Note: the PDK is modified. The flow below ran on ASAP7 with modified .lib files, in which the cells' delays, pin capacitances and power were randomly rescaled. The results are therefore not those of the original ASAP7. The other PDK files (.lef, .gds, wire RC) are unchanged.

`src/rtl/smvm_row_scheduler.sv`:
```
// rtl/smvm_row_scheduler.sv - row sequencer feeding per-row non-zero beats to the SpMV MAC datapath
// Optional feature macro: SMVM_SCHED_PERF_EN (stall_cycles back-pressure counter).
module smvm_row_scheduler #(
    parameter int ROW_W = 16,
    parameter int NNZ_W = 16
) (
    input  logic             clk,
    input  logic             rst,
    input  logic             start,
    input  logic             abort,
    input  logic [ROW_W-1:0] num_rows,
    input  logic             nnz_valid,
    output logic             nnz_ready,
    input  logic [NNZ_W-1:0] nnz,
    output logic             elem_valid,
    input  logic             elem_ready,
    output logic [ROW_W-1:0] elem_row,
    output logic             elem_last,
    output logic             acc_clear,
    output logic             row_done,
    output logic             row_empty,
    output logic [ROW_W-1:0] row_idx,
    output logic             busy,
    output logic             done,
    output logic [31:0]      stall_cycles
);
    typedef enum logic [1:0] {IDLE, FETCH, ISSUE, FINISH} state_t;

    state_t           state, state_nx;
    logic [ROW_W-1:0] rows_q, row_cnt, row_idx_q;
    logic [NNZ_W-1:0] dcnt;
    logic             acc_clear_q, row_done_q, row_empty_q, done_q;
    logic             start_acc, cnt_hs, elem_hs, row_zero, row_adv, last_row;

    always_comb begin
        // The done cycle still reads as busy, so a start there waits one cycle.
        start_acc = (state == IDLE) && start && !done_q;
        cnt_hs    = (state == FETCH) && nnz_valid;
        elem_hs   = (state == ISSUE) && elem_ready;
        row_zero  = cnt_hs && (nnz == '0);
        row_adv   = row_zero || (elem_hs && (dcnt == NNZ_W'(1)));
        last_row  = (row_cnt == rows_q - ROW_W'(1));
        state_nx  = state;
        case (state)
            IDLE:    if (start_acc) state_nx = (num_rows == '0) ? FINISH : FETCH;
            FETCH:   if (cnt_hs) state_nx = row_zero ? (last_row ? FINISH : FETCH) : ISSUE;
            ISSUE:   if (row_adv) state_nx = last_row ? FINISH : FETCH;
            FINISH:  state_nx = IDLE;
            default: state_nx = IDLE;
        endcase
    end

    always_ff @(posedge clk) begin
        if (rst || abort) begin
            state       <= IDLE;
            rows_q      <= '0;
            row_cnt     <= '0;
            dcnt        <= '0;
            acc_clear_q <= 1'b0;
            row_done_q  <= 1'b0;
            row_empty_q <= 1'b0;
            row_idx_q   <= '0;
            done_q      <= 1'b0;
        end else begin
            state       <= state_nx;
            acc_clear_q <= cnt_hs && !row_zero;
            row_done_q  <= row_adv;
            row_empty_q <= row_zero;
            done_q      <= (state == FINISH);
            if (row_adv) row_idx_q <= row_cnt;
            if (start_acc) begin
                rows_q  <= num_rows;
                row_cnt <= '0;
            end else if (row_adv && !last_row) begin
                row_cnt <= row_cnt + ROW_W'(1);
            end
            if (cnt_hs) dcnt <= nnz;
            else if (elem_hs && (dcnt != '0)) dcnt <= dcnt - NNZ_W'(1);
        end
    end

    assign nnz_ready  = (state == FETCH);
    assign elem_valid = (state == ISSUE);
    assign elem_row   = elem_valid ? row_cnt : '0;
    assign elem_last  = elem_valid && (dcnt == NNZ_W'(1));
    assign acc_clear  = acc_clear_q;
    assign row_done   = row_done_q;
    assign row_empty  = row_empty_q;
    assign row_idx    = row_idx_q;
    assign busy       = (state != IDLE) || done_q;
    assign done       = done_q;

`ifdef SMVM_SCHED_PERF_EN
    logic [31:0] stall_q;

    // Survives abort so a cancelled pass can still be profiled.
    always_ff @(posedge clk) begin
        if (rst || (start_acc && !abort)) begin
            stall_q <= '0;
        end else if (elem_valid && !elem_ready && (stall_q != 32'hFFFF_FFFF)) begin
            stall_q <= stall_q + 32'd1;
        end
    end

    assign stall_cycles = stall_q;
`else
    assign stall_cycles = '0;
`endif

endmodule

```
`config.mk`:
```
export PLATFORM = asap7
export DESIGN_NAME = smvm_row_scheduler
export DESIGN_NICKNAME = d
export VERILOG_FILES = /design/src/rtl/smvm_row_scheduler.sv
export SDC_FILE = /design/constraint.sdc
export NUM_CORES = 1
export LEC_CHECK = 0
export ABC_AREA = 1
export BC_NLDM_LIB_FILES = /design/modified/asap7sc7p5t_AO_RVT_FF_nldm_211120.lib /design/modified/asap7sc7p5t_INVBUF_RVT_FF_nldm_220122.lib /design/modified/asap7sc7p5t_OA_RVT_FF_nldm_211120.lib /design/modified/asap7sc7p5t_SIMPLE_RVT_FF_nldm_211120.lib /design/modified/asap7sc7p5t_SEQ_RVT_FF_nldm_220123.lib
export BUFFER_PORTS_ARGS = -buffer_cell BUFx2_ASAP7_75t_R
export CORE_UTILIZATION = 39
export CORNER = BC
export CTS_CLUSTER_DIAMETER = 15
export CTS_CLUSTER_SIZE = 12
export DETAILED_ROUTE_END_ITERATION = 12
export SLEW_MARGIN = 20
export SYNTH_ARGS = -nofsm -noshare
export SYNTH_HDL_FRONTEND = slang
export SYNTH_SLANG_ARGS = --single-unit
```
`constraint.sdc`:
```
# times in ps, capacitances in fF
create_clock -name clk -period 670 [get_ports clk]
set_input_delay 33.5 -clock clk [delete_from_list [all_inputs] [get_ports clk]]
set_output_delay 33.5 -clock clk [all_outputs]
set_load 10 [all_outputs]
```
`asap7_excerpts/config.mk`:
```
# From asap7/config.mk (excerpt)
# The design's config.mk overrides what is set with ?=.
export DONT_USE_CELLS          = *x1p*_ASAP7* *xp*_ASAP7*
export DONT_USE_CELLS          += SDF* ICG*
export IO_PLACER_H             ?= M4
export IO_PLACER_V             ?= M5
export PLACE_DENSITY ?= 0.60
export MIN_ROUTING_LAYER       ?= M2
export MIN_CLK_ROUTING_LAYER   ?= M4
export MAX_ROUTING_LAYER       ?= M7
```
`asap7_excerpts/tech.lef`:
```
# From asap7/lef/asap7_tech_1x_201209.lef (excerpt)
LAYER M2
  TYPE ROUTING ;
  DIRECTION HORIZONTAL ;
  WIDTH 0.018 ;
  PITCH 0.045 0.036 ;
END M2
LAYER M3
  TYPE ROUTING ;
  DIRECTION VERTICAL ;
  PITCH 0.036 ;
  WIDTH 0.018 ;
END M3
LAYER M4
  TYPE ROUTING ;
  DIRECTION HORIZONTAL ;
  PITCH 0.048 ;
  WIDTH 0.024 ;
END M4
LAYER M5
  TYPE ROUTING ;
  DIRECTION VERTICAL ;
  PITCH 0.048 ;
  WIDTH 0.024 ;
END M5
LAYER M6
  TYPE ROUTING ;
  DIRECTION HORIZONTAL ;
  PITCH 0.064 ;
  WIDTH 0.032 ;
END M6
LAYER M7
  TYPE ROUTING ;
  DIRECTION VERTICAL ;
  PITCH 0.064 ;
  WIDTH 0.032 ;
  TYPE ROUTING ;
  DIRECTION VERTICAL ;
END M7
# From asap7/lef/asap7sc7p5t_28_R_1x_220121a.lef (excerpt)
SITE asap7sc7p5t
  CLASS CORE ;
  SIZE 0.054 BY 0.270 ;
END asap7sc7p5t
```
`asap7_excerpts/setRC.tcl`:
```
# From asap7/setRC.tcl (excerpt)
# kohm/um and fF/um, for estimates until the routed wires are extracted.
set_layer_rc -layer M2 -resistance 4.62311E-02 -capacitance 1.84542E-01
set_layer_rc -layer M3 -resistance 3.63251E-02 -capacitance 1.53955E-01
set_layer_rc -layer M4 -resistance 2.03083E-02 -capacitance 1.89434E-01
set_layer_rc -layer M5 -resistance 1.93005E-02 -capacitance 1.71593E-01
set_layer_rc -layer M6 -resistance 1.18619E-02 -capacitance 1.76146E-01
set_layer_rc -layer M7 -resistance 1.25311E-02 -capacitance 1.47030E-01
set_wire_rc -signal -resistance 3.23151E-02 -capacitance 1.73323E-01
set_wire_rc -clock -resistance 5.13971E-02 -capacitance 1.44549E-01
```
`asap7_excerpts/modified/cells.lib`:
```
/* modified .lib (not the original values) */
/* Excerpt of the modified library that the flow read. Cells: for some kinds of gate, the type with
   the most total area after synthesis of run 1. It also covers part of the worst setup path after
   layout of run 1. Delay tables are given for some arcs of that path, cut to the rows and columns
   near its slews and loads. Further tables are examples, with their first few index points only.
   Units and nominal conditions, the same in each file, are given once. Other cells, attributes and
   tables are omitted. */
/* /design/modified/asap7sc7p5t_AO_RVT_FF_nldm_211120.lib (modified) */
library (asap7sc7p5t_AO_RVT_FF_nldm_211120) {
  delay_model : table_lookup;
  capacitive_load_unit (1,ff);
  leakage_power_unit : "1pW";
  time_unit : "1ps";
  voltage_unit : "1V";
  nom_voltage : 0.77;
  lu_table_template (delay_template_7x7_x1) {
    variable_1 : input_net_transition;
    variable_2 : total_output_net_capacitance;
  }
  cell (AOI21x1_ASAP7_75t_R) {
    area : 0.11664;
    leakage_power () {
      value : 90.4877;
    }
    pin (Y) {
      direction : output;
      function : "(!A1 * !B) + (!A2 * !B)";
      timing () {
        related_pin : "A1";
        timing_sense : negative_unate;
        timing_type : combinational;
        cell_rise (delay_template_7x7_x1) {
          index_1 ("20, 40, 80");
          index_2 ("0.36, 0.72, 1.44");
          values ( \
            "9.66976, 11.235, 14.0294", \
            "11.9079, 13.8574, 17.2262", \
            "15.1071, 17.5857, 21.8645" \
          );
        }
      }
    }
    pin (A1) {
      direction : input;
      capacitance : 1.1654;
    }
    pin (A2) {
      direction : input;
      capacitance : 1.02438;
    }
    pin (B) {
      direction : input;
      capacitance : 1.16712;
    }
  }
}
/* /design/modified/asap7sc7p5t_INVBUF_RVT_FF_nldm_220122.lib (modified) */
library (asap7sc7p5t_INVBUF_RVT_FF_nldm_211120) {
  lu_table_template (delay_template_7x7_x1) {
    variable_1 : input_net_transition;
    variable_2 : total_output_net_capacitance;
  }
  cell (BUFx2_ASAP7_75t_R) {
    area : 0.0729;
    leakage_power () {
      value : 135.687;
    }
    pin (Y) {
      direction : output;
      function : "A";
    }
    pin (A) {
      direction : input;
      capacitance : 0.536649;
    }
  }
  cell (BUFx3_ASAP7_75t_R) {
    area : 0.08748;
    pin (Y) {
      direction : output;
      function : "A";
      timing () {
        related_pin : "A";
        timing_sense : positive_unate;
        timing_type : combinational;
        cell_rise (delay_template_7x7_x1) {
          index_1 ("40, 80");
          index_2 ("11.52, 23.04, 46.08");
          values ( \
            "37.6536, 50.7631, 76.8957", \
            "43.8345, 57.0227, 83.1613" \
          );
        }
      }
    }
    pin (A) {
      direction : input;
      capacitance : 0.644967;
    }
  }
  cell (INVx1_ASAP7_75t_R) {
    area : 0.04374;
    leakage_power () {
      value : 63.6016;
    }
    pin (Y) {
      direction : output;
      function : "!A";
    }
    pin (A) {
      direction : input;
      capacitance : 0.512787;
    }
  }
  cell (INVx2_ASAP7_75t_R) {
    area : 0.05832;
    pin (Y) {
      direction : output;
      function : "!A";
      timing () {
        related_pin : "A";
        timing_sense : negative_unate;
        timing_type : combinational;
        cell_fall (delay_template_7x7_x1) {
          index_1 ("20, 40, 80, 160, 320");
          index_2 ("1.44, 2.88, 5.76, 11.52");
          values ( \
            "6.67645, 9.35337, 13.4434, 19.9598", \
            "8.37873, 11.9964, 17.4576, 25.6353", \
            "10.3523, 15.1517, 22.41, 33.5883", \
            "12.4363, 18.7933, 28.5074, 43.2483", \
            "13.8935, 22.5363, 35.6869, 55.4937" \
          );
        }
      }
    }
    pin (A) {
      direction : input;
      capacitance : 0.990337;
    }
  }
}
/* /design/modified/asap7sc7p5t_OA_RVT_FF_nldm_211120.lib (modified) */
library (asap7sc7p5t_OA_RVT_FF_nldm_211120) {
  lu_table_template (delay_template_7x7_x1) {
    variable_1 : input_net_transition;
    variable_2 : total_output_net_capacitance;
  }
  cell (OA21x2_ASAP7_75t_R) {
    area : 0.10206;
    leakage_power () {
      value : 213.107;
    }
    pin (Y) {
      direction : output;
      function : "(A1 * B) + (A2 * B)";
      timing () {
        related_pin : "A1";
        timing_sense : positive_unate;
        timing_type : combinational;
        cell_rise (delay_template_7x7_x1) {
          index_1 ("5, 10, 20");
          index_2 ("1.44, 2.88, 5.76");
          values ( \
            "25.406, 29.5166, 36.5578", \
            "27.7799, 31.8915, 38.9272", \
            "32.3314, 36.4007, 43.422" \
          );
        }
      }
    }
    pin (A1) {
      direction : input;
      capacitance : 0.469951;
    }
    pin (A2) {
      direction : input;
      capacitance : 0.492852;
    }
    pin (B) {
      direction : input;
      capacitance : 0.483604;
    }
  }
}
/* /design/modified/asap7sc7p5t_SIMPLE_RVT_FF_nldm_211120.lib (modified) */
library (asap7sc7p5t_SIMPLE_RVT_FF_nldm_250407) {
  lu_table_template (delay_template_7x7) {
    variable_1 : input_net_transition;
    variable_2 : total_output_net_capacitance;
  }
  power_lut_template (power_template_7x7) {
    variable_1 : input_transition_time;
    variable_2 : total_output_net_capacitance;
  }
  cell (AND2x2_ASAP7_75t_R) {
    area : 0.08748;
    cell_leakage_power : 88.6478;
    leakage_power () {
      value : 88.6478;
    }
    pin (Y) {
      direction : output;
      function : "(A * B)";
    }
    pin (A) {
      direction : input;
      capacitance : 0.452422;
    }
    pin (B) {
      direction : input;
      capacitance : 0.461609;
    }
  }
  cell (AND3x1_ASAP7_75t_R) {
    area : 0.08748;
    pin (Y) {
      direction : output;
      function : "(A * B * C)";
      timing () {
        related_pin : "C";
        timing_sense : positive_unate;
        timing_type : combinational;
        cell_rise (delay_template_7x7) {
          index_1 ("20, 40");
          index_2 ("2.88, 5.76");
          values ( \
            "39.8996, 52.1494", \
            "42.7698, 55.2088" \
          );
        }
      }
    }
    pin (A) {
      direction : input;
      capacitance : 0.522658;
    }
    pin (B) {
      direction : input;
      capacitance : 0.489958;
    }
    pin (C) {
      direction : input;
      capacitance : 0.516334;
    }
  }
  cell (NAND2x1_ASAP7_75t_R) {
    area : 0.08748;
    cell_leakage_power : 143.855;
    leakage_power () {
      value : 143.855;
    }
    pin (Y) {
      direction : output;
      function : "(!A) + (!B)";
      timing () {
        related_pin : "B";
        timing_sense : negative_unate;
        timing_type : combinational;
        cell_fall (delay_template_7x7) {
          index_1 ("80, 160");
          index_2 ("0.72, 1.44");
          values ( \
            "14.3746, 20.1516", \
            "15.4589, 23.2385" \
          );
        }
      }
    }
    pin (A) {
      direction : input;
      capacitance : 0.917133;
    }
    pin (B) {
      direction : input;
      capacitance : 0.918467;
    }
  }
  cell (NOR2x1_ASAP7_75t_R) {
    area : 0.08748;
    cell_leakage_power : 58.7173;
    leakage_power () {
      value : 58.7173;
    }
    pin (Y) {
      direction : output;
      function : "(!A * !B)";
      timing () {
        related_pin : "B";
        timing_sense : negative_unate;
        timing_type : combinational;
        cell_rise (delay_template_7x7) {
          index_1 ("20, 40");
          index_2 ("1.44, 2.88");
          values ( \
            "14.7591, 20.2968", \
            "18.7312, 25.962" \
          );
        }
      }
      internal_power () {
        related_pin : "B";
        rise_power (power_template_7x7) {
          index_1 ("5, 10");
          index_2 ("0.72, 1.44");
          values ( \
            "0.879993, 0.90033", \
            "0.857383, 0.874248" \
          );
        }
      }
    }
    pin (A) {
      direction : input;
      capacitance : 0.762608;
    }
    pin (B) {
      direction : input;
      capacitance : 0.772933;
    }
  }
  cell (OR4x1_ASAP7_75t_R) {
    area : 0.10206;
    cell_leakage_power : 131.117;
    leakage_power () {
      value : 131.117;
    }
    pin (Y) {
      direction : output;
      function : "(A) + (B) + (C) + (D)";
      timing () {
        related_pin : "A";
        timing_sense : positive_unate;
        timing_type : combinational;
        cell_rise (delay_template_7x7) {
          index_1 ("5, 10, 20");
          index_2 ("0.72, 1.44, 2.88");
          values ( \
            "9.76703, 11.7837, 15.5657", \
            "11.1626, 13.1816, 16.9747", \
            "13.0863, 15.1456, 18.971" \
          );
        }
      }
    }
    pin (A) {
      direction : input;
      capacitance : 0.47299;
    }
    pin (B) {
      direction : input;
      capacitance : 0.441824;
    }
    pin (C) {
      direction : input;
      capacitance : 0.44088;
    }
    pin (D) {
      direction : input;
      capacitance : 0.453919;
    }
  }
  cell (TIELOx1_ASAP7_75t_R) {
    area : 0.04374;
    cell_leakage_power : 2.92135;
    leakage_power () {
      value : 2.92135;
    }
    pin (L) {
      direction : output;
      function : "0";
    }
  }
  cell (XOR2x2_ASAP7_75t_R) {
    area : 0.16038;
    cell_leakage_power : 146.68;
    leakage_power () {
      value : 146.68;
    }
    pin (Y) {
      direction : output;
      function : "(A * !B) + (!A * B)";
      timing () {
        related_pin : "A";
        timing_sense : non_unate;
        timing_type : combinational;
        cell_rise (delay_template_7x7) {
          index_1 ("5, 10, 20");
          index_2 ("1.44, 2.88, 5.76");
          values ( \
            "24.6444, 27.4026, 32.0978", \
            "26.2099, 28.9724, 33.6667", \
            "28.9324, 31.6973, 36.3945" \
          );
        }
      }
      internal_power () {
        related_pin : "B";
        rise_power (power_template_7x7) {
          index_1 ("5, 10, 20");
          index_2 ("1.44, 2.88, 5.76");
          values ( \
            "1.86403, 1.8835, 1.91562", \
            "1.84638, 1.86979, 1.8952", \
            "1.83639, 1.85834, 1.88681" \
          );
        }
      }
    }
    pin (A) {
      direction : input;
      capacitance : 0.697078;
    }
    pin (B) {
      direction : input;
      capacitance : 0.757218;
    }
  }
}
/* /design/modified/asap7sc7p5t_SEQ_RVT_FF_nldm_220123.lib (modified) */
library (asap7sc7p5t_SEQ_RVT_FF_nldm_220123) {
  lu_table_template (delay_template_7x7) {
    variable_1 : input_net_transition;
    variable_2 : total_output_net_capacitance;
  }
  power_lut_template (passive_power_template_7x1) {
    variable_1 : input_transition_time;
  }
  cell (DFFHQNx1_ASAP7_75t_R) {
    area : 0.2916;
    leakage_power () {
      value : 213.991;
    }
    pin (QN) {
      direction : output;
      function : "IQN";
      timing () {
        related_pin : "CLK";
        timing_sense : non_unate;
        timing_type : rising_edge;
        cell_rise (delay_template_7x7) {
          index_1 ("5, 10, 20, 40");
          index_2 ("1.44, 2.88");
          values ( \
            "65.6426, 75.2832", \
            "68.3562, 78.0078", \
            "72.9682, 82.6071", \
            "79.5383, 89.1738" \
          );
        }
      }
    }
    pin (CLK) {
      direction : input;
      capacitance : 0.381067;
      internal_power () {
        when : "(!D * !QN)";
        fall_power (passive_power_template_7x1) {
          index_1 ("5, 10");
          values ( \
            "0.795632, 0.78921" \
          );
        }
      }
    }
    pin (D) {
      direction : input;
      capacitance : 0.453585;
    }
    ff (IQN,IQNN) {
      clocked_on : "CLK";
      next_state : "!D";
    }
  }
}
```
(results with the modified .lib)
# Cells and area after synthesis of run 1, for the excerpt's cell types
[synth_cells_by_type]
columns = ["cell_type", "n", "area_um2"]
rows = [
  ["DFFHQNx1", 70, 20.412],
  ["NOR2x1", 115, 10.060],
  ["XOR2x2", 35, 5.613],
  ["AOI21x1", 43, 5.016],
  ["INVx1", 109, 4.768],
  ["NAND2x1", 51, 4.461],
  ["BUFx2", 57, 4.155],
  ["OR4x1", 16, 1.633],
  ["OA21x2", 15, 1.531],
  ["AND2x2", 15, 1.312],
  ["AND3x1", 10, 0.875],
  ["INVx2", 3, 0.175],
  ["BUFx3", 1, 0.087],
  ["TIELOx1", 1, 0.044],
  ["other types (18)", 93, 12.641],
  ["total", 634, 72.783],
]

# Slew, load and delay along the final worst setup path of run 1
# Extracted parasitics: loads include the wires, and delays are computed at the effective capacitance, not at the whole load.
[layout_launch]
kind = "reg2reg"
launch_clk_at_ps = 58.6
[layout_arcs]
columns = ["cell_type", "arc", "edges", "wire_delay_in_ps", "input_transition_ps", "fanout", "load_cap_fF", "arc_delay_ps"]
rows = [
  ["DFFHQNx1", "CLK -> QN", "rise -> rise", 0.0, 18.2, 2, 1.94, 75.4],
  ["INVx2", "A -> Y", "rise -> fall", 0.1, 36.2, 3, 3.05, 11.7],
  ["NOR2x2", "B -> Y", "fall -> rise", 0.2, 15.0, 3, 2.36, 12.2],
  ["INVx1", "A -> Y", "rise -> fall", 0.2, 19.7, 2, 2.50, 12.4],
  ["NOR2x2", "B -> Y", "fall -> rise", 0.2, 16.2, 21, 21.56, 41.4],
  ["INVx2", "A -> Y", "rise -> fall", 4.4, 89.6, 10, 6.68, 24.8],
  ["NOR2x1", "B -> Y", "fall -> rise", 0.4, 34.1, 2, 1.67, 18.5],
  ["AND3x1", "C -> Y", "rise -> rise", 0.2, 24.2, 3, 3.23, 41.8],
  ["NOR2x2", "A -> Y", "rise -> fall", 0.3, 36.8, 25, 23.98, 49.3],
  ["AOI21x1", "B -> Y", "fall -> rise", 4.5, 92.5, 6, 5.19, 48.2],
  ["BUFx3", "A -> Y", "rise -> rise", 0.2, 62.9, 26, 27.52, 56.4],
  ["NAND2x1", "B -> Y", "rise -> fall", 7.4, 83.3, 1, 1.33, 19.3],
  ["AOI21x1", "A1 -> Y", "fall -> rise", 0.1, 29.2, 1, 0.63, 12.0],
]
[layout_path_end]
arrival_time_ps = 500.4
required_time_ps = 709.8
setup_slack_ps = 209.3

(results with the modified .lib)
==> results of run 1 <==
## routing by layer
metal	vias to the layer above	wire [um]
M7	-	0
M6	0	0
M5	0	69
M4	69	90
M3	213	664
M2	2518	594
M1	2054	-
## where the power goes
| part | switching [W] | internal, W |
|---|---|---|
| Combinational | 0.0000581 | 0.0000609 |
| Clock | 0.0000508 | 0.0000747 |
| Sequential | 0.00000298 | 0.000175 |
## worst max-delay path by stage
stage,end,slack (ps),cells past startpoint
floorplan,row_cnt[10],330,12
detailed placement,row_cnt[13],213,13
CTS,row_cnt[7],214,12
finish,row_cnt[6],209,12
global placement,row_cnt[10],224,12
global route,row_cnt[14],187,11
## cell usage in the layout, fill, tap and decap left out, types with 5 or more instances in the layout
master	Yosys	layout
AND2x2	15	15
AND3x1	10	10
AO21x1	14	14
AOI211x1	20	20
AOI21x1	43	43
BUFx2	57	92
BUFx4	0	9
DFFHQNx1	70	70
INVx1	109	109
NAND2x1	51	51
NAND2x2	5	5
NOR2x1	115	115
NOR2x2	9	9
NOR3x1	5	5
OA211x2	8	8
OA21x2	15	15
OR2x2	6	6
OR4x1	16	16
TIELOx1	1	32
XOR2x2	35	35
## kinds of logic after synthesis
| kind of cell | after synthesis |
|---|---|
| and+or+nand+nor | 241 |
| buffers and inverters | 174 |
| AOI/OAI and AO/OA | 107 |
| xor gates and xnor gates | 41 |
| other | 1 |
| DFF | 70 |
## sequential cells by signal (all words and copies together), names as in the netlist
name,flops
dcnt,16
acc_clear,1
row_empty,1
row_cnt,16
rows_q,16
row_idx,16
row_done,1
done,1
state,2
## repair_timing
item | CTS | global route
setup endpoints to repair | 0 | 0
gates resized for setup | 0 | 0
hold buffers | 11 | 4
hold endpoints to repair | 8 | 4
## worst reg2reg max path: stages (launching register included)
cell and delay (ps):
DFFHQNx1 75, INVx2 12, NOR2x2 12, INVx1 13
NOR2x2 42, INVx2 29, NOR2x1 19, AND3x1 42
NOR2x2 50, AOI21x1 53, BUFx3 57, NAND2x1 27
AOI21x1 12
## per-stage QoR
| step | hold WS, ps | std cells | cell area [um2] | worst slack (ps) |
|---|---|---|---|---|
| final | 2.61 | 814 | 81.0 | 209 |
| after detailed placement | 52.7 | 783 | 78.1 | 213 |
| after global routing | 0.913 | 814 | 81.0 | 187 |
| after CTS | 0.262 | 810 | 80.7 | 214 |
| after floorplan | 33.2 | 665 | 74.1 | 330 |
| after global placement | 51.7 | 783 | 78.1 | 224 |
## layout make-up
cell class              instances  area (um2)  share of cell area (%)
repair buffers                 95        6.97                    8.61
clock inverters                 3       0.248                   0.306
flip-flops and latches         70        20.4                    25.2
well taps                     100        2.92                    3.60
inverters                     112        4.94                    6.10
clock buffers                  13        1.50                    1.85
multi-input cells             389        42.6                    52.6
tie cells                      32        1.40                    1.73
==> results by group, run 1 <==
Critical path
  – Data required, critical path: slightly above 700 ps
  – CP startpoint: state[1]
  – Setup slack, reg-to-reg: ~210 ps
  – Crit path DAT: approximately 500 ps
  – Top Family by Delay on Critical Path: simple AND/OR/NAND/NOR gates
  – R2R Path End: row_cnt[6]
  – Startpoint types: flop
  – Max stage delay on crit path: about 75 ps
  – FF-to-FF Start: state[1]
  – CP max-delay cell: DFFHQNx1
  – Worst Reg-to-Reg Cells: 12
  – CP cell instances: INVx2, NOR2x2, INVx1, NOR2x2, INVx2, NOR2x1, AND3x1, NOR2x2, AOI21x1, BUFx3, NAND2x1, AOI21x1
  – Crit end category: flop
  – Crit path kind: flop to flop
  – CP bufs+invs: 4
  – Crit-path max FO: 26
  – Critical Path Most Common Cell: NOR2x2

Detailed routing
  – DR WL/cell: around 1.7 um
  – DRC errors left: 0
  – DRT antenna net count: 0
  – Via count: ~4,900
  – 1st-iter DRT viols: 68
  – Final WL: between 1000 and 1500 um
  – DRT Pass-1 Iters: 2
  – Number of vias per cell: 5.96

Floorplan
  – Die Width: between 15 and 20 um
  – Core ar.: between 150 and 200 um2
  – # IOs: 110
  – Initial core utilization: between 30% and 40%
  – # rows: 50
  – Die H: about 16 um
  – Die area: between 200 and 250 um2

GRT
  – Global routing usage on M3: about 14%
  – First-pass GRT wire length: around 2300 um
  – Total track usage: 7.23%
  – Vias in the first global route: approximately 4,800
  – Largest net degree at the start of global routing: 35
  – Congestion Overflow GR: 0
  – Grt M4 use: ~2.1%
  – GR Layer Usage M2: between 15 and 20%
  – Busiest layer in global routing: M2

Synth
  – Top cells by area, synth: DFFHQNx1 (28%), NOR2x1 (14%), XOR2x2 (7.7%), AOI21x1 (6.9%), INVx1 (6.6%)
  – Main combinational cell family by area after synthesis: simple AND/OR/NAND/NOR gates
  – Post-Synthesis Cells: between 600 and 700
  – Top cells by count, synth: NOR2x1 (115), INVx1 (109), DFFHQNx1 (70)
  – Post-synthesis compound-gate area fraction: ~18%
  – Async set-reset flop share out of synthesis: 0%
  – Primary FF master, synth: DFFHQNx1
  – Syn_area_per_cell: 0.115 um2
  – Post-synthesis xor/xnor area fraction: under 10%
  – Adder-cell area share of the yosys netlist: 0%
  – Yosys warnings: 1
  – Largest area contributor in the netlist: DFFHQNx1
  – Top-count cell post-synth: NOR2x1
  – Register area share after synthesis: 28.0%
  – FF+latch count, synth: 70
  – Unique masters post-synth: 32
  – Post-synth top area share: ~28%
  – Synth Cell Area: between 70 and 80 um2
  – Simple-Gate Fraction of Synth Area: a little under a third

Clock network
  – CTS H-tree lvls: 3
  – CTS max path bufs: 2
  – Setup bufs post-CTS: 0
  – Clock Tree Root: BUFx4
  – CTS sink cnt: 70
  – Clock Latency Late Sink: about 60 ps
  – Reg clk slew, reported paths: between 15 and 20 ps
  – TritonCTS Buffers: 9
  – CTS tree: built

Power
  – Worst vdd ir: about 1.2 mV
  – Final Total Pwr: 0.000423 W
  – Leak Pwr: 68.7 nW
  – PwrDens: ~5200 mW/mm2

Place
  – Placer congestion estimate: 0.544
  – Port Buf Inserts: 77
  – Placed wire-length estimate: 1130 um

STA
  – Clock skew: about 5.0 ps
  – Max transition margin: 57.6%
  – Fin crit period: 461 ps
  – Final Hold Viols: 0
  – Worst Tran Pin Value: about 140 ps
  – Setup violators final: 0
  – Pins over their slew limit: 0
  – Setup TNS: 0 ps
  – Fmax achieved: ~2200 MHz
  – RSZ-0062 raised after global routing: no
  – Fin crit share: ~69%

Finish
  – Fill cell count: 996
  – Final Util: 44.1%
  – Inserted Diodes: 0
  – Syn-to-layout area delta: 11.3%
  – Layout cell share with drive strength beyond 1: between 20% and 30%
  – Fin nets: about 750

Hold path
  – Hold EP: dcnt[8]
  – Worst hold-check path type: primary input to flop
  – Hold path start: nnz[8]
  – Hold Crit Depth: 5

Status
  – Status: completed

Job
  – Max-Cap Viols: 0
Note: power is estimated with default switching activity, not from simulation.
==> inputs of run 2 (changes only) <==
==> constraint.sdc (replaced) <==
# times in ps, capacitances in fF
create_clock -name clk -period 380 [get_ports clk]
set_input_delay 19 -clock clk [delete_from_list [all_inputs] [get_ports clk]]
set_output_delay 19 -clock clk [all_outputs]
set_load 10 [all_outputs]
(results with the modified .lib)
==> run 2 against run 1 <==
Against the previous run:
- die area stayed put
- cell area is 6.0% higher
- worst hold slack improved by 1.1 ps
- non-clock buffer count rose by 58
- fmax grew 25%
- register-to-register slack got worse by 200 ps
- highest routed layer unchanged
- final cell count increased by 7.0%
- global-route usage up 0.35 points
- core utilization increased by 2.6 points
==> results by group, run 2 (synthesis gave the netlist of run 1 again) <==
Clock network
  – CTS H-tree lvls: 3 (unchanged)
  – Clock Latency Late Sink: 61 ps (about the same)
  – CTS max path bufs: 2 (unchanged)
  – Reg clk slew, reported paths: 17 ps (-2 ps)
  – TritonCTS Buffers: 9 (unchanged)
  – CTS sink cnt: 70 (unchanged)
  – CTS tree: built
  – Clock Tree Root: BUFx4

STA
  – Setup TNS: 0 ps (unchanged)
  – Fmax achieved: 2720 MHz (+25%)
  – Fin crit share: 96.7% (+28 points)
  – Worst Tran Pin Value: 133 ps (-2.26 ps)
  – Final Hold Viols: 0 (unchanged)
  – Clock skew: 4.12 ps (-0.892 ps)
  – Setup violators final: 0 (unchanged)
  – Fin crit period: 368 ps (-93.0 ps)
  – RSZ-0062 raised after global routing: no
  – Max transition margin: 58.3% (+0.71 points)
  – Pins over their slew limit: 0 (unchanged)

Status
  – Status: completed

GRT
  – Total track usage: 7.58% (+0.35 points)
  – Vias in the first global route: 5,083 (+6.5%)
  – First-pass GRT wire length: 2370 um (+4.2%)
  – Largest net degree at the start of global routing: 33 (-5.7%)
  – Congestion Overflow GR: 0 (unchanged)

Finish
  – Inserted Diodes: 0 (unchanged)
  – FF+latch area: 20.4 um2 (unchanged)
  – Commonest non-fill, non-tap cells in the layout: BUFx2 (119), NOR2x1 (115), INVx1 (109), DFFHQNx1 (70), NAND2x1 (51)
  – Syn-to-layout area delta: 17.9%
  – Final standard cell area without fillers: 85.8 um2 (+6.0%)
  – Fill cell count: 953 (-4.3%)
  – Final Util: 46.7% (+2.6 points)
  – Area of the multi-input gates: 42.6 um2 (unchanged)
  – Layout cell share with drive strength beyond 1: 34.8% (+5.2 points)
  – Fin nets: 805 (+7.8%)
  – Leading cell type in the layout, fill and taps excluded: BUFx2

Floorplan
  – Die H: 15.7 um (unchanged)
  – Die area: 245 um2 (unchanged)
  – Core ar.: 184 um2 (unchanged)
  – # rows: 50 (unchanged)
  – Die Width: 15.7 um (unchanged)
  – Initial core utilization: 39.6% (unchanged)
  – # IOs: 110 (unchanged)

Detailed routing
  – DR WL/cell: 1.70 um (-2.6%)
  – Final WL: 1480 um (+4.2%)
  – DRT antenna net count: 0 (unchanged)
  – DRC errors left: 0 (unchanged)
  – DRT Pass-1 Iters: 2 (unchanged)
  – 1st-iter DRT viols: 120 (+76%)
  – Number of vias per cell: 5.94 (-0.44%)
  – Via count: 5,171 (+6.5%)

Power
  – Worst vdd ir: 2.49 mV (+110%)
  – Leak Pwr: 77.6 nW (+13%)
  – PwrDens: 8990 mW/mm2 (+72%)
  – Final Total Pwr: 0.000772 W (+82%)

Critical path
  – Crit-path max FO: 31 (+19%)
  – Max stage delay on crit path: 76 ps (about the same)
  – Crit path DAT: 407 ps (-93 ps)
  – Data required, critical path: 420 ps (-290 ps)
  – Top Family by Delay on Critical Path: simple AND/OR/NAND/NOR gates
  – Startpoint types: flop
  – CP max-delay cell: DFFHQNx1
  – Crit path kind: flop to flop
  – CP cell instances: NAND2x1, NOR2x2, NAND2x2, NOR2x1, XOR2x2, XOR2x2, OR2x2, NOR2x1, AOI21x1, BUFx10, XOR2x2, NOR2x1
  – Crit end category: flop
  – CP bufs+invs: 1 (-3)

Hold path
  – Worst hold-check path type: primary input to flop

Job
  – Max-Cap Viols: 0 (unchanged)

Place
  – Placer congestion estimate: 0.544 (+0.13%)
  – Post-DP Area: 80.0 um2 (+2.4%)
  – Port Buf Inserts: 77 (unchanged)
  – Placed wire-length estimate: 1160 um (+2.0%)
-- run 2: cell type report --
class | count | area share, %
repair buffers | 153 | 13.7
well taps | 100 | 3.40
clock inverters | 1 | 0.102
tie cells | 32 | 1.63
flip-flops and latches | 70 | 23.8
inverters | 112 | 5.76
multi-input cells | 389 | 49.6
clock buffers | 14 | 1.99
-- run 2: tightest hold or removal path, cell delays in order --
cell and delay, ps:
BUFx2 14, INVx1 6, NAND2x1 8, OA211x2 37
-- run 2: final timing paths --
path	from	endpoint	slack (ps)	depth (start not counted)
worst max-delay path	rows_q[3]	row_cnt[0]	12	12
worst min-delay path	num_rows[0]	rows_q[0]	4	4
worst max register to register	rows_q[3]	row_cnt[0]	12	12
worst min register to register	row_idx[8]	row_idx[8]	64	1
-- run 2: metal layers --
metal	track usage, %	vias up	routed length, um
M1	-	2169	-
M2	16.4	2722	594
M3	15.2	208	708
M4	2.22	72	103
M5	3.06	0	73
M6	0	0	0
M7	0	-	0
-- run 2: what timing repair did --
action / in CTS / in global routing
hold buffers: 39 / 3
hold endpoints to repair: 28 / 3
setup buffers: 0 / 10
endpoints found under the setup margin: 0 / 1
resized for setup: 0 / 1
-- run 2: power breakdown --
| part | internal [W] | switching, W |
|---|---|---|
| sequential | 0.000309 | 0.00000461 |
| clock | 0.000147 | 0.0000855 |
| combinational | 0.000119 | 0.000106 |
| total | 0.000576 | 0.000196 |
-- run 2: through the flow --
| step | hold WS (ps) | cells | worst slack (ps) |
|---|---|---|---|
| 5_1_grt | 0.298 | 871 | 6.15 |
| 4_1_cts | 0.185 | 858 | 8.97 |
| 2_1_floorplan | 18.7 | 665 | 40.3 |
| 6_report | 3.70 | 871 | 12.4 |
| 3_3_place_gp | 37.4 | 804 | 20.4 |
| 3_5_place_dp | 38.1 | 804 | 14.4 |
